<file path="src/rtl/scalar_mult_controller.sv">
// Double-and-add sequencer for Q = k*P: seeds Q from P through the RAM transfer
// unit, then steps the point-doubling and point-addition controllers bit by bit.
//
// state     | meaning
// ----------+--------------------------------------------------------------
// IDLE      | waiting for start
// SCAN      | searching k_reg for its leading one, one bit per cycle
// CP0..CP3  | copying P.x / P.y into Q.x / Q.y via the scratch inner slot
// STEP      | move to the next lower bit, or finish at bit 0
// DBL_ISSUE | request Q <- 2Q
// DBL_WAIT  | waiting for the doubling to complete
// ADD_ISSUE | request Q <- P+Q
// ADD_WAIT  | waiting for the addition to complete
// DONE      | completion pulse; busy drops on the following cycle
module scalar_mult_controller #(
    parameter int KEY_W = 163
) (
    input  logic             i_clk,
    input  logic             i_rst,
    input  logic             i_start,
    input  logic [KEY_W-1:0] i_scalar,
    input  logic             i_interupt_add,
    input  logic             i_interupt_dbl,
    input  logic             i_interupt_transfer,
    output logic [1:0]       o_command,
    output logic             o_command_transfer,
    output logic             o_read_write_command,
    output logic [5:0]       o_read_address,
    output logic [5:0]       o_write_address,
    output logic             o_busy,
    output logic             o_interupt,
    output logic             o_point_at_infinity
);

    localparam int IDX_W = (KEY_W > 1) ? $clog2(KEY_W) : 1;
    localparam logic [IDX_W-1:0] IDX_MAX = IDX_W'(KEY_W - 1);

    localparam logic [5:0] ADDR_PX  = 6'h03;
    localparam logic [5:0] ADDR_PY  = 6'h06;
    localparam logic [5:0] ADDR_QX  = 6'h21;
    localparam logic [5:0] ADDR_QY  = 6'h27;
    localparam logic [5:0] ADDR_SCR = 6'b001_010;

    localparam logic [1:0] CMD_NONE = 2'h0;
    localparam logic [1:0] CMD_ADD  = 2'h1;
    localparam logic [1:0] CMD_DBL  = 2'h2;

    typedef enum logic [3:0] {
        S_IDLE,
        S_SCAN,
        S_CP0,
        S_CP1,
        S_CP2,
        S_CP3,
        S_STEP,
        S_DBL_ISSUE,
        S_DBL_WAIT,
        S_ADD_ISSUE,
        S_ADD_WAIT,
        S_DONE
    } state_t;

    state_t           r_state;
    logic [KEY_W-1:0] r_k;
    logic [IDX_W-1:0] r_idx;
    logic             r_issued;
    logic [1:0]       r_command;
    logic             r_cmd_xfer;
    logic             r_rw;
    logic [5:0]       r_raddr;
    logic [5:0]       r_waddr;
    logic             r_busy;
    logic             r_interupt;
    logic             r_pai;

    always_ff @(posedge i_clk) begin
        if (i_rst) begin
            r_state    <= S_IDLE;
            r_k        <= '0;
            r_idx      <= '0;
            r_issued   <= 1'b0;
            r_command  <= CMD_NONE;
            r_cmd_xfer <= 1'b0;
            r_rw       <= 1'b0;
            r_raddr    <= 6'h0;
            r_waddr    <= 6'h0;
            r_busy     <= 1'b0;
            r_interupt <= 1'b0;
            r_pai      <= 1'b0;
        end else begin
            r_command  <= CMD_NONE;
            r_cmd_xfer <= 1'b0;
            r_interupt <= 1'b0;
            case (r_state)
                S_IDLE: begin
                    if (i_start) begin
                        r_k     <= i_scalar;
                        r_idx   <= IDX_MAX;
                        r_busy  <= 1'b1;
                        r_pai   <= 1'b0;
                        r_state <= S_SCAN;
                    end
                end
                S_SCAN: begin
                    if (r_k[r_idx]) begin
                        r_issued <= 1'b0;
                        r_rw     <= 1'b0;
                        r_raddr  <= ADDR_PX;
                        r_waddr  <= ADDR_SCR;
                        r_state  <= S_CP0;
                    end else if (r_idx == '0) begin
                        r_pai      <= 1'b1;
                        r_interupt <= 1'b1;
                        r_state    <= S_DONE;
                    end else begin
                        r_idx <= r_idx - 1'b1;
                    end
                end
                S_CP0, S_CP1, S_CP2, S_CP3: begin
                    // A completion seen while the request pulse is still out belongs
                    // to an earlier transfer, so it is not taken.
                    if (!r_issued) begin
                        r_cmd_xfer <= 1'b1;
                        r_issued   <= 1'b1;
                    end else if (!r_cmd_xfer && i_interupt_transfer) begin
                        r_issued <= 1'b0;
                        case (r_state)
                            S_CP0: begin
                                r_rw    <= 1'b1;
                                r_raddr <= ADDR_SCR;
                                r_waddr <= ADDR_QX;
                                r_state <= S_CP1;
                            end
                            S_CP1: begin
                                r_rw    <= 1'b0;
                                r_raddr <= ADDR_PY;
                                r_waddr <= ADDR_SCR;
                                r_state <= S_CP2;
                            end
                            S_CP2: begin
                                r_rw    <= 1'b1;
                                r_raddr <= ADDR_SCR;
                                r_waddr <= ADDR_QY;
                                r_state <= S_CP3;
                            end
                            default: r_state <= S_STEP;
                        endcase
                    end
                end
                S_STEP: begin
                    if (r_idx == '0) begin
                        r_interupt <= 1'b1;
                        r_state    <= S_DONE;
                    end else begin
                        r_idx   <= r_idx - 1'b1;
                        r_state <= S_DBL_ISSUE;
                    end
                end
                S_DBL_ISSUE: begin
                    r_command <= CMD_DBL;
                    r_state   <= S_DBL_WAIT;
                end
                S_DBL_WAIT: begin
                    if (r_command == CMD_NONE && i_interupt_dbl)
                        r_state <= r_k[r_idx] ? S_ADD_ISSUE : S_STEP;
                end
                S_ADD_ISSUE: begin
                    r_command <= CMD_ADD;
                    r_state   <= S_ADD_WAIT;
                end
                S_ADD_WAIT: begin
                    if (r_command == CMD_NONE && i_interupt_add)
                        r_state <= S_STEP;
                end
                S_DONE: begin
                    r_busy  <= 1'b0;
                    r_state <= S_IDLE;
                end
                default: r_state <= S_IDLE;
            endcase
        end
    end

    assign o_command            = r_command;
    assign o_command_transfer   = r_cmd_xfer;
    assign o_read_write_command = r_rw;
    assign o_read_address       = r_raddr;
    assign o_write_address      = r_waddr;
    assign o_busy               = r_busy;
    assign o_interupt           = r_interupt;
    assign o_point_at_infinity  = r_pai;

endmodule

</file>
<file path="config.mk">
export PLATFORM = asap7
export DESIGN_NAME = scalar_mult_controller
export DESIGN_NICKNAME = d
export VERILOG_FILES = /design/src/rtl/scalar_mult_controller.sv
export SDC_FILE = /design/constraint.sdc
export NUM_CORES = 1
export LEC_CHECK = 0
export BUFFER_PORTS_ARGS = -buffer_cell BUFx2_ASAP7_75t_R
export CAP_MARGIN = 10
export CELL_PAD_IN_SITES_DETAIL_PLACEMENT = 1
export CELL_PAD_IN_SITES_GLOBAL_PLACEMENT = 1
export CORE_UTILIZATION = 45
export CORNER = BC
export DETAILED_ROUTE_END_ITERATION = 8
export PLACE_DENSITY = 0.81
export SYNTH_ARGS = -nofsm -noshare
export SYNTH_HDL_FRONTEND = slang
export SYNTH_SLANG_ARGS = --single-unit
export TNS_END_PERCENT = 1
</file>
<file path="constraint.sdc">
# times in ps, capacitances in fF
create_clock -name i_clk -period 335 [get_ports i_clk]
set_clock_uncertainty 5 [all_clocks]
set_input_delay 50.25 -clock i_clk [delete_from_list [all_inputs] [get_ports i_clk]]
set_output_delay 50.25 -clock i_clk [all_outputs]
set_load 5 [all_outputs]
</file>
# Word level (Yosys, flattened, before mapping)
# Index checks and enable logic that the tools add are counted.
# classes
n_addsub	1
mul	0
div_mod_pow	0
n_lt_le_gt_ge	1
n_eq_ne	22
shift	0
n_mux	46
bitwise	1
reduce_logical	22
# op_table
op	n
$mux 4	9
$mux 6	6
$pmux 6 s2	3
$pmux 4 s8	1
$mux 8	3
$pmux 8 s3	1
$pmux 6 s3	1
$eq 4x3->1 const B	4
$eq 4x4->1 const B	4
$ne 2x2->1 const B	8
$mux 1	13
$pmux 1 s2	6
$reduce_and 5->1	2
$lt 8x9->1 const B	1
$pmux 3 s3	1
$bmux 1 s8	1
$eq 4x2->1 const B	2
$logic_not 8->1	1
$sub 8x1->8 const B	1
$ne 3x3->1 const B	2
$reduce_and 2->1	3
$reduce_and 6->1	1
$reduce_bool 2->1	3
$eq 4x1->1 const B	1
12 further kinds	15
# word_totals
regBits	195
latchBits	0
ramBits	0
rom_bits	0
in_bits	169
output_inout_bits	19
word_cells	105
mem_count	0

# Logic depth before layout (Yosys ltp)
# Gate-level depths: netlist of the first run.
# depth
word_depth	6
ltp_mapped	15
depth_no_buf	10

# Least setup slack after synthesis of the first run
# Ideal clock, no wire load.
# synth_path
path_type	reg-to-reg
from	register r_idx[2]
to	register r_idx[2]
setup_time_ps	9.2
arrival_ps	305.3
required_time_ps	320.8
slack_ps	15.5
path_stages_with_launch	14
n_path_buf	4
synth_period_minus_slack_ps	319.5
path_cell_list	DFFHQNx1 BUFx6f NOR2x2 BUFx2 OA211x2 OR5x1 AO21x1 OA211x2 AO221x1 BUFx6f OA21x2 BUFx6f AO22x1 AO32x1
# synth_between
elab_chain_cells	4
elab_cells_between_ends	9
cone_classes	add/sub: 1; eq/ne: 1; mux: 5; reduce/logical: 2
# synth_lines
item	line	rtl
start: declaration	65	logic [IDX_W-1:0] r_idx;
start signal: assignment	116	r_idx <= r_idx - 1'b1;
start signal: assignment	155	r_idx <= r_idx - 1'b1;
$bmux 1 s8 (tied with other cells)	105	if (r_k[r_idx]) begin
$mux 1 (implied by the code) / $mux 8 (equally long branches)	105, 111, 151	
$ne 2x2->1 (no line) / $mux 8 (equally long branches)	n/a	
$reduce_and 3->1 (no line) / $pmux 8 s3 (equally long branches)	n/a	
# Several ways; a longest one is shown, not always the timed one. The select of a mux whose other input is x is not followed.
# A chain may end at the register's enable or synchronous reset.

# Final worst setup path of the first run
# layout_path
from	register r_idx[0]
to	register r_idx[4]
# Same word-level chain as after synthesis.

==> results of run 1 <==
## power breakdown
part,total [W],internal [W],switching (W),leakage (nW)
logic,0.00227,0.00117,0.00110,73.3
registers,0.00153,0.00133,0.000205,30.8
clock network,0.000837,0.000493,0.000344,6.00
total,0.00464,0.00299,0.00165,110
## final timing paths
| path | startpoint | endpoint | slack (ps) | depth (start not counted) |
|---|---|---|---|---|
| worst max-delay path | r_idx[0] | r_idx[4] | 4 | 11 |
| worst min-delay path | i_rst | o_read_address[0] | 9 | 2 |
| worst max register to register | r_idx[0] | r_idx[4] | 4 | 11 |
| worst min register to register | o_write_address[3] | o_write_address[3] | 36 | 1 |
## registers in the layout, summed over array words and instances, names as in the netlist
name	cells
o_busy	1
o_command	2
o_command_transfer	1
o_interupt	1
o_point_at_infinity	1
o_read_address	3
o_write_address	4
r_idx	8
r_issued	1
r_k	163
r_state	4
## repair_timing
action	CTS	global route
setup buffers	0	2
hold buffers	151	12
endpoints found under the setup margin	5	8
hold endpoints to repair	151	12
gates resized for setup	2	2
## per-stage QoR
| step | setup WS [ps] | cell area (um2) | std cells | power, W | hold slack, ps |
|---|---|---|---|---|---|
| after global placement | -2.97 | 151 | 1314 | 0.00372 | 35.6 |
| final | 3.95 | 169 | 1511 | 0.00464 | 8.58 |
| after CTS | 3.87 | 168 | 1497 | 0.00460 | 0.0463 |
| after floorplan | 15.5 | 137 | 1062 | 0.00347 | 34.1 |
| after global routing | 0.493 | 169 | 1511 | 0.00478 | 6.10 |
| after detailed placement | -6.64 | 151 | 1314 | 0.00374 | 35.6 |
## logic make-up (layout without fill, tap and decap cells)
logic type / count (synthesis) / after routing / synth area share, %
compound gates: 357 / 357 / 29.3
xor+xnor: 2 / 2 / 0.235
buf+inv: 191 / 512 / 9.17
flops: 189 / 189 / 40.3
other cells: 1 / 3 / 0.0320
simple gates: 320 / 320 / 20.9
## critical path: stages, from the launching register on
cell      delay, ps
DFFHQNx3         53
INVx3            12
BUFx24           22
OA211x2          35
AO21x1           16
OA211x2          21
OA33x2           27
OA211x2          23
AO221x2          35
OA21x2           25
OR4x1            30
OAI21x1           7
## cell type report
type | instances | area (um2) | area share [%]
Multi-Input combinational cell | 679 | 69.1 | 40.9
Sequential cell | 189 | 55.1 | 32.6
Timing Repair Buffer | 395 | 30.9 | 18.3
Clock buffer | 26 | 5.69 | 3.36
Inverter | 85 | 3.81 | 2.25
Tap cell | 128 | 3.73 | 2.21
Clock inverter | 6 | 0.642 | 0.379
Tie cell | 3 | 0.131 | 0.0776
## metal layers
metal | track usage (%) | up-vias | share of wire, %
M4 | 2.53 | 119 | 6.4
M1 | - | 4347 | -
M3 | 23.7 | 559 | 51
M5 | 3.14 | 0 | 3.4
M2 | 26.3 | 6170 | 40
M6 | 0 | 0 | 0
M7 | 0 | - | 0
## Yosys cell counts
library cell  number  area [um2]
OA211x2          220        25.7
NAND2x1          209        18.3
DFFHQNx1         189        55.1
BUFx2             85        6.20
AO21x1            84        7.35
INVx1             82        3.59
AND2x2            31        2.71
NOR2x1            23        2.01
AND3x1            19        1.66
OA21x2            13        1.33
OR4x1             11        1.12
AO221x1           10        1.46
BUFx3             10       0.875
OR3x1             10       0.875
BUFx6f             9        1.31
AO33x2             8        1.17
OR5x1              6       0.700
AND4x1             5       0.510
AO32x1             5       0.583
AOI211x1           5       0.875
AO22x1             3       0.394
OAI21x1            3       0.350
AND2x4             2       0.292
AOI22x1            2       0.292
INVx2              2       0.117
OR2x2              2       0.175
XOR2x2             2       0.321
AND5x1             1       0.117
AO222x2            1       0.175
BUFx12f            1       0.262
BUFx4f             1       0.117
INVx3              1      0.0729
NOR2x2             1       0.146
OA22x2             1       0.146
OA33x2             1       0.146
OAI22x1            1       0.146
TIELOx1            1      0.0437
==> results.toml, run 1 <==
[status]
status = "finished, final reports clean"

[floorplan]
rows = 64
chipWidth_um = 19.4
start_util_pct = 45.5
io-pin-count = 188
core-area_um2 = 300
fp.dieArea_um2 = 377
die_h_um = 19.4

[critical_path]
crit_type = "register to register"
startpoint_type = "register"
crit_arrival_ps = 380
cp-end-kind = "register"
crit_path_max_fanout = 25
cp.required_ps = 384

[cts]
cts.reportedPaths.clkPinSlew_ps = 14
numCtsBuffers = 17
htree_levels = 4
cts_tree = "done"
cts.sinks = 189
cts.path.max_buffers = 2
clk_latency_ps = 66
cts_root_buf = "BUFx4"

[final_layout]
mostFrequentLayoutCell = "BUFx2"
n_fill_cell = 2192
fin_util_pct = 56.3
diodes = 0
nets = 1539
drive_gt1_share_pct = 51.9
areaGrowthSynthToFinish_pct = 23.7
layout_common_cells = "348 x BUFx2, 220 x OA211x2, 208 x NAND2x1"

[detailed_routing]
m2_length_um = 1440
routed_wl_um = 3640
viasPerCell = 7.41
detail_route.wl_per_cell_um = 2.41
dr_wl_m4_um = 234
dr_wl_m3_um = 1840
final_antenna_net_count = 0
dr.pass1.iters = 4
route.detailed.drc = 0
vias = 11200
drtIter0Drc = 306

[power_and_ir_drop]
total_leakage_power_nw = 110
powerDensity_nw_per_um2 = 27400
ir_drop_mv = 7.58

[grt]
grt_pass1_wl_um = 5600
grt.overflow.total = 0
grt_start_max_net_pins = 61
grt_pass1_vias = 10800
grt_usage_pct = 11.5

[timing]
tightest_slew_ps = 134
setup_tns_ps = 0
clock.fmax_mhz = 3020
rsz0062_at_grt = "false"
maxSlewViolCount = 0
finalHoldViolations = 0
slew_headroom_pct = 58.2
min_period_over_period_pct = 98.8
min_period_ps = 331
setup_violations = 0

[logic_synthesis]
yosys_register_bits = 189
synthesis.area_um2 = 137
ys_warn_count = 1
syn_inst = 1060
synthDistinctLibCells = 37
synth_area_per_cell_um2 = 0.129
yosysSeqAreaShare_pct = 40.3

[min_path]
hold_class = "input pin to register"

[place]
gp_congestion = 0.558
dp_hpwl_um = 2320
io_buffer_count = 184

[flow_run]
maxCapViolCount = 0
Power figures use the tool's default switching activity.
==> run 2, diff against run 1 <==
--- a/config.mk
+++ b/config.mk
@@ -5,6 +5,7 @@
 export SDC_FILE = /design/constraint.sdc
 export NUM_CORES = 1
 export LEC_CHECK = 0
+export ABC_CLOCK_PERIOD_IN_PS = 335
 export BUFFER_PORTS_ARGS = -buffer_cell BUFx2_ASAP7_75t_R
 export CAP_MARGIN = 10
 export CELL_PAD_IN_SITES_DETAIL_PLACEMENT = 1
@@ -12,7 +13,8 @@
 export CORE_UTILIZATION = 45
 export CORNER = BC
 export DETAILED_ROUTE_END_ITERATION = 8
-export PLACE_DENSITY = 0.81
+export GPL_TIMING_DRIVEN = 0
+export PLACE_DENSITY_LB_ADDON = 0.1
 export SYNTH_ARGS = -nofsm -noshare
 export SYNTH_HDL_FRONTEND = slang
 export SYNTH_SLANG_ARGS = --single-unit
==> results.toml, run 2 (synthesis gave the netlist of run 1 again) <==
[final_layout]
fin_cells = 1586
reg_top3 = "r_k x163, r_idx x8"
largest_reg_flops = 163
mostFrequentLayoutCell = "BUFx2"
diodes = 0
layout_common_cells = "427 x BUFx2, 220 x OA211x2, 208 x NAND2x1"
areaGrowthSynthToFinish_pct = 28.7
drive_gt1_share_pct = 54.2
postLayoutCellArea_um2 = 176
nets = 1614
regMostFlops = "r_k"

[critical_path]
reg2reg_depth = 13
r2r_setup_slack_ps = 0.2
rr_startpoint = "r_idx[1]"
crit_type = "register to register"
crit_path_max_fanout = 8
rr_endpoint = "r_idx[2]"
cp.required_ps = 388
crit_arrival_ps = 388
cp-end-kind = "register"
startpoint_type = "register"

[timing]
clock.fmax_mhz = 2990
tightest_slew_ps = 77.4
setup_tns_ps = 0
slew_headroom_pct = 75.8
finalHoldViolations = 0
maxSlewViolCount = 0
min_period_ps = 335
rsz0062_at_grt = "true"
setup_violations = 0
min_period_over_period_pct = 99.9

[grt]
grt_pass1_vias = 11300
grt_usage_pct = 12.8
grt_start_max_net_pins = 17
grt_pass1_wl_um = 6060
grt.overflow.total = 0

[min_path]
hold_depth = 3
min_from = "i_rst"
hold_class = "input pin to register"
worstHoldEndpoint = "o_point_at_infinity"

[floorplan]
io-pin-count = 188
core-area_um2 = 300
start_util_pct = 45.5
fp.dieArea_um2 = 377
chipWidth_um = 19.4
rows = 64
die_h_um = 19.4

[detailed_routing]
viasPerCell = 7.39
route.detailed.drc = 0
dr_wl_m3_um = 1960
dr.pass1.iters = 4
m2_length_um = 1650
routed_wl_um = 4080
vias = 11700
drtIter0Drc = 261
detail_route.wl_per_cell_um = 2.57
dr_wl_m4_um = 326
final_antenna_net_count = 0

[status]
status = "finished, final reports clean"

[cts]
cts_root_buf = "BUFx4"
clk_latency_ps = 65
numCtsBuffers = 17
htree_levels = 4
cts.sinks = 189
cts_tree = "done"
cts.reportedPaths.clkPinSlew_ps = 14
cts.path.max_buffers = 2

[place]
dp_hpwl_um = 2760
placed_cells = 1373
post_dp_cell_area_um2 = 154
gp_congestion = 0.581
io_buffer_count = 183

[power_and_ir_drop]
finalPower_w = 0.00486
ir_drop_mv = 7.93
powerDensity_nw_per_um2 = 27600
total_leakage_power_nw = 117

[flow_run]
maxCapViolCount = 0
==> run 2: changes by cell type in the layout (fill, tap and decap cells not counted), moves of 2 or more <==
cell,change
BUFx6f,-2
BUFx12f,+9
BUFx3,-14
BUFx4f,+4
INVx5,-2
INVx4,+2
BUFx2,+79
INVx2,-2
==> run 2: per-stage QoR <==
| step | util (%) | hold WS, ps | setup WS (ps) |
|---|---|---|---|
| after floorplan | - | 34.1 | 15.5 |
| after global placement | 51.2 | 35.4 | -27.5 |
| after detailed placement | 51.2 | 36.1 | -26.1 |
| after CTS | 57.5 | 0.0644 | -0.952 |
| after global routing | 58.5 | 2.72 | -4.60 |
| final | 58.5 | 7.76 | 0.199 |
==> run 2: timing repair <==
item | in CTS | in global routing
endpoints found under the hold margin | 158 | 5
setup buffers | 3 | 12
gates resized for setup | 22 | 29
endpoints found under the setup margin | 18 | 10
hold buffers | 158 | 5
cloned | 0 | 4
pin swaps | 0 | 8
==> run 2: how the worst max path moves through the flow <==
stage / startpoint / cells past startpoint / end / slack [ps]
after CTS: r_idx[1] / 13 / r_idx[2] / -1
after floorplan: r_idx[2] / 13 / r_idx[2] / 15
after detailed placement: r_idx[2] / 13 / r_idx[2] / -26
after global routing: r_idx[2] / 12 / r_idx[1] / -5
after global placement: r_idx[2] / 13 / r_idx[2] / -27
final: r_idx[1] / 13 / r_idx[2] / 0.2
==> run 2: worst max-delay path: stages, from the launching register on <==
cell and delay (ps):
DFFHQNx1 40, BUFx6f 18, INVx4 8, AND2x4 20
BUFx12f 16, OA211x2 25, OR5x1 31, AO21x1 16
OA211x2 25, AO221x1 28, BUFx6f 17, OA21x2 26
AO22x1 22, AO32x1 22
==> run 2: routing by layer <==
layer  vias up  GRT usage (%)
M5           2           3.42
M6           0              0
M2        6444           30.0
M1        4497              -
M7           -              0
M3         659           26.0
M4         120           2.66
==> run 2: area by class of cell <==
type	instances	area, um2
clock inverters	6	0.831
multi-input cells	679	69.1
tie cells	3	0.131
well taps	128	3.73
inverters	85	3.83
fillers	2267	125
plain buffers	105	10.4
flip-flops and latches	189	55.1
clock buffers	26	5.61
repair buffers	365	27.0
==> run 2: power by group <==
part	internal [W]	total, W	switching (W)
Combinational	0.00129	0.00253	0.00124
Clock	0.000483	0.000827	0.000343
Sequential	0.00133	0.00150	0.000175
Total	0.00310	0.00486	0.00176
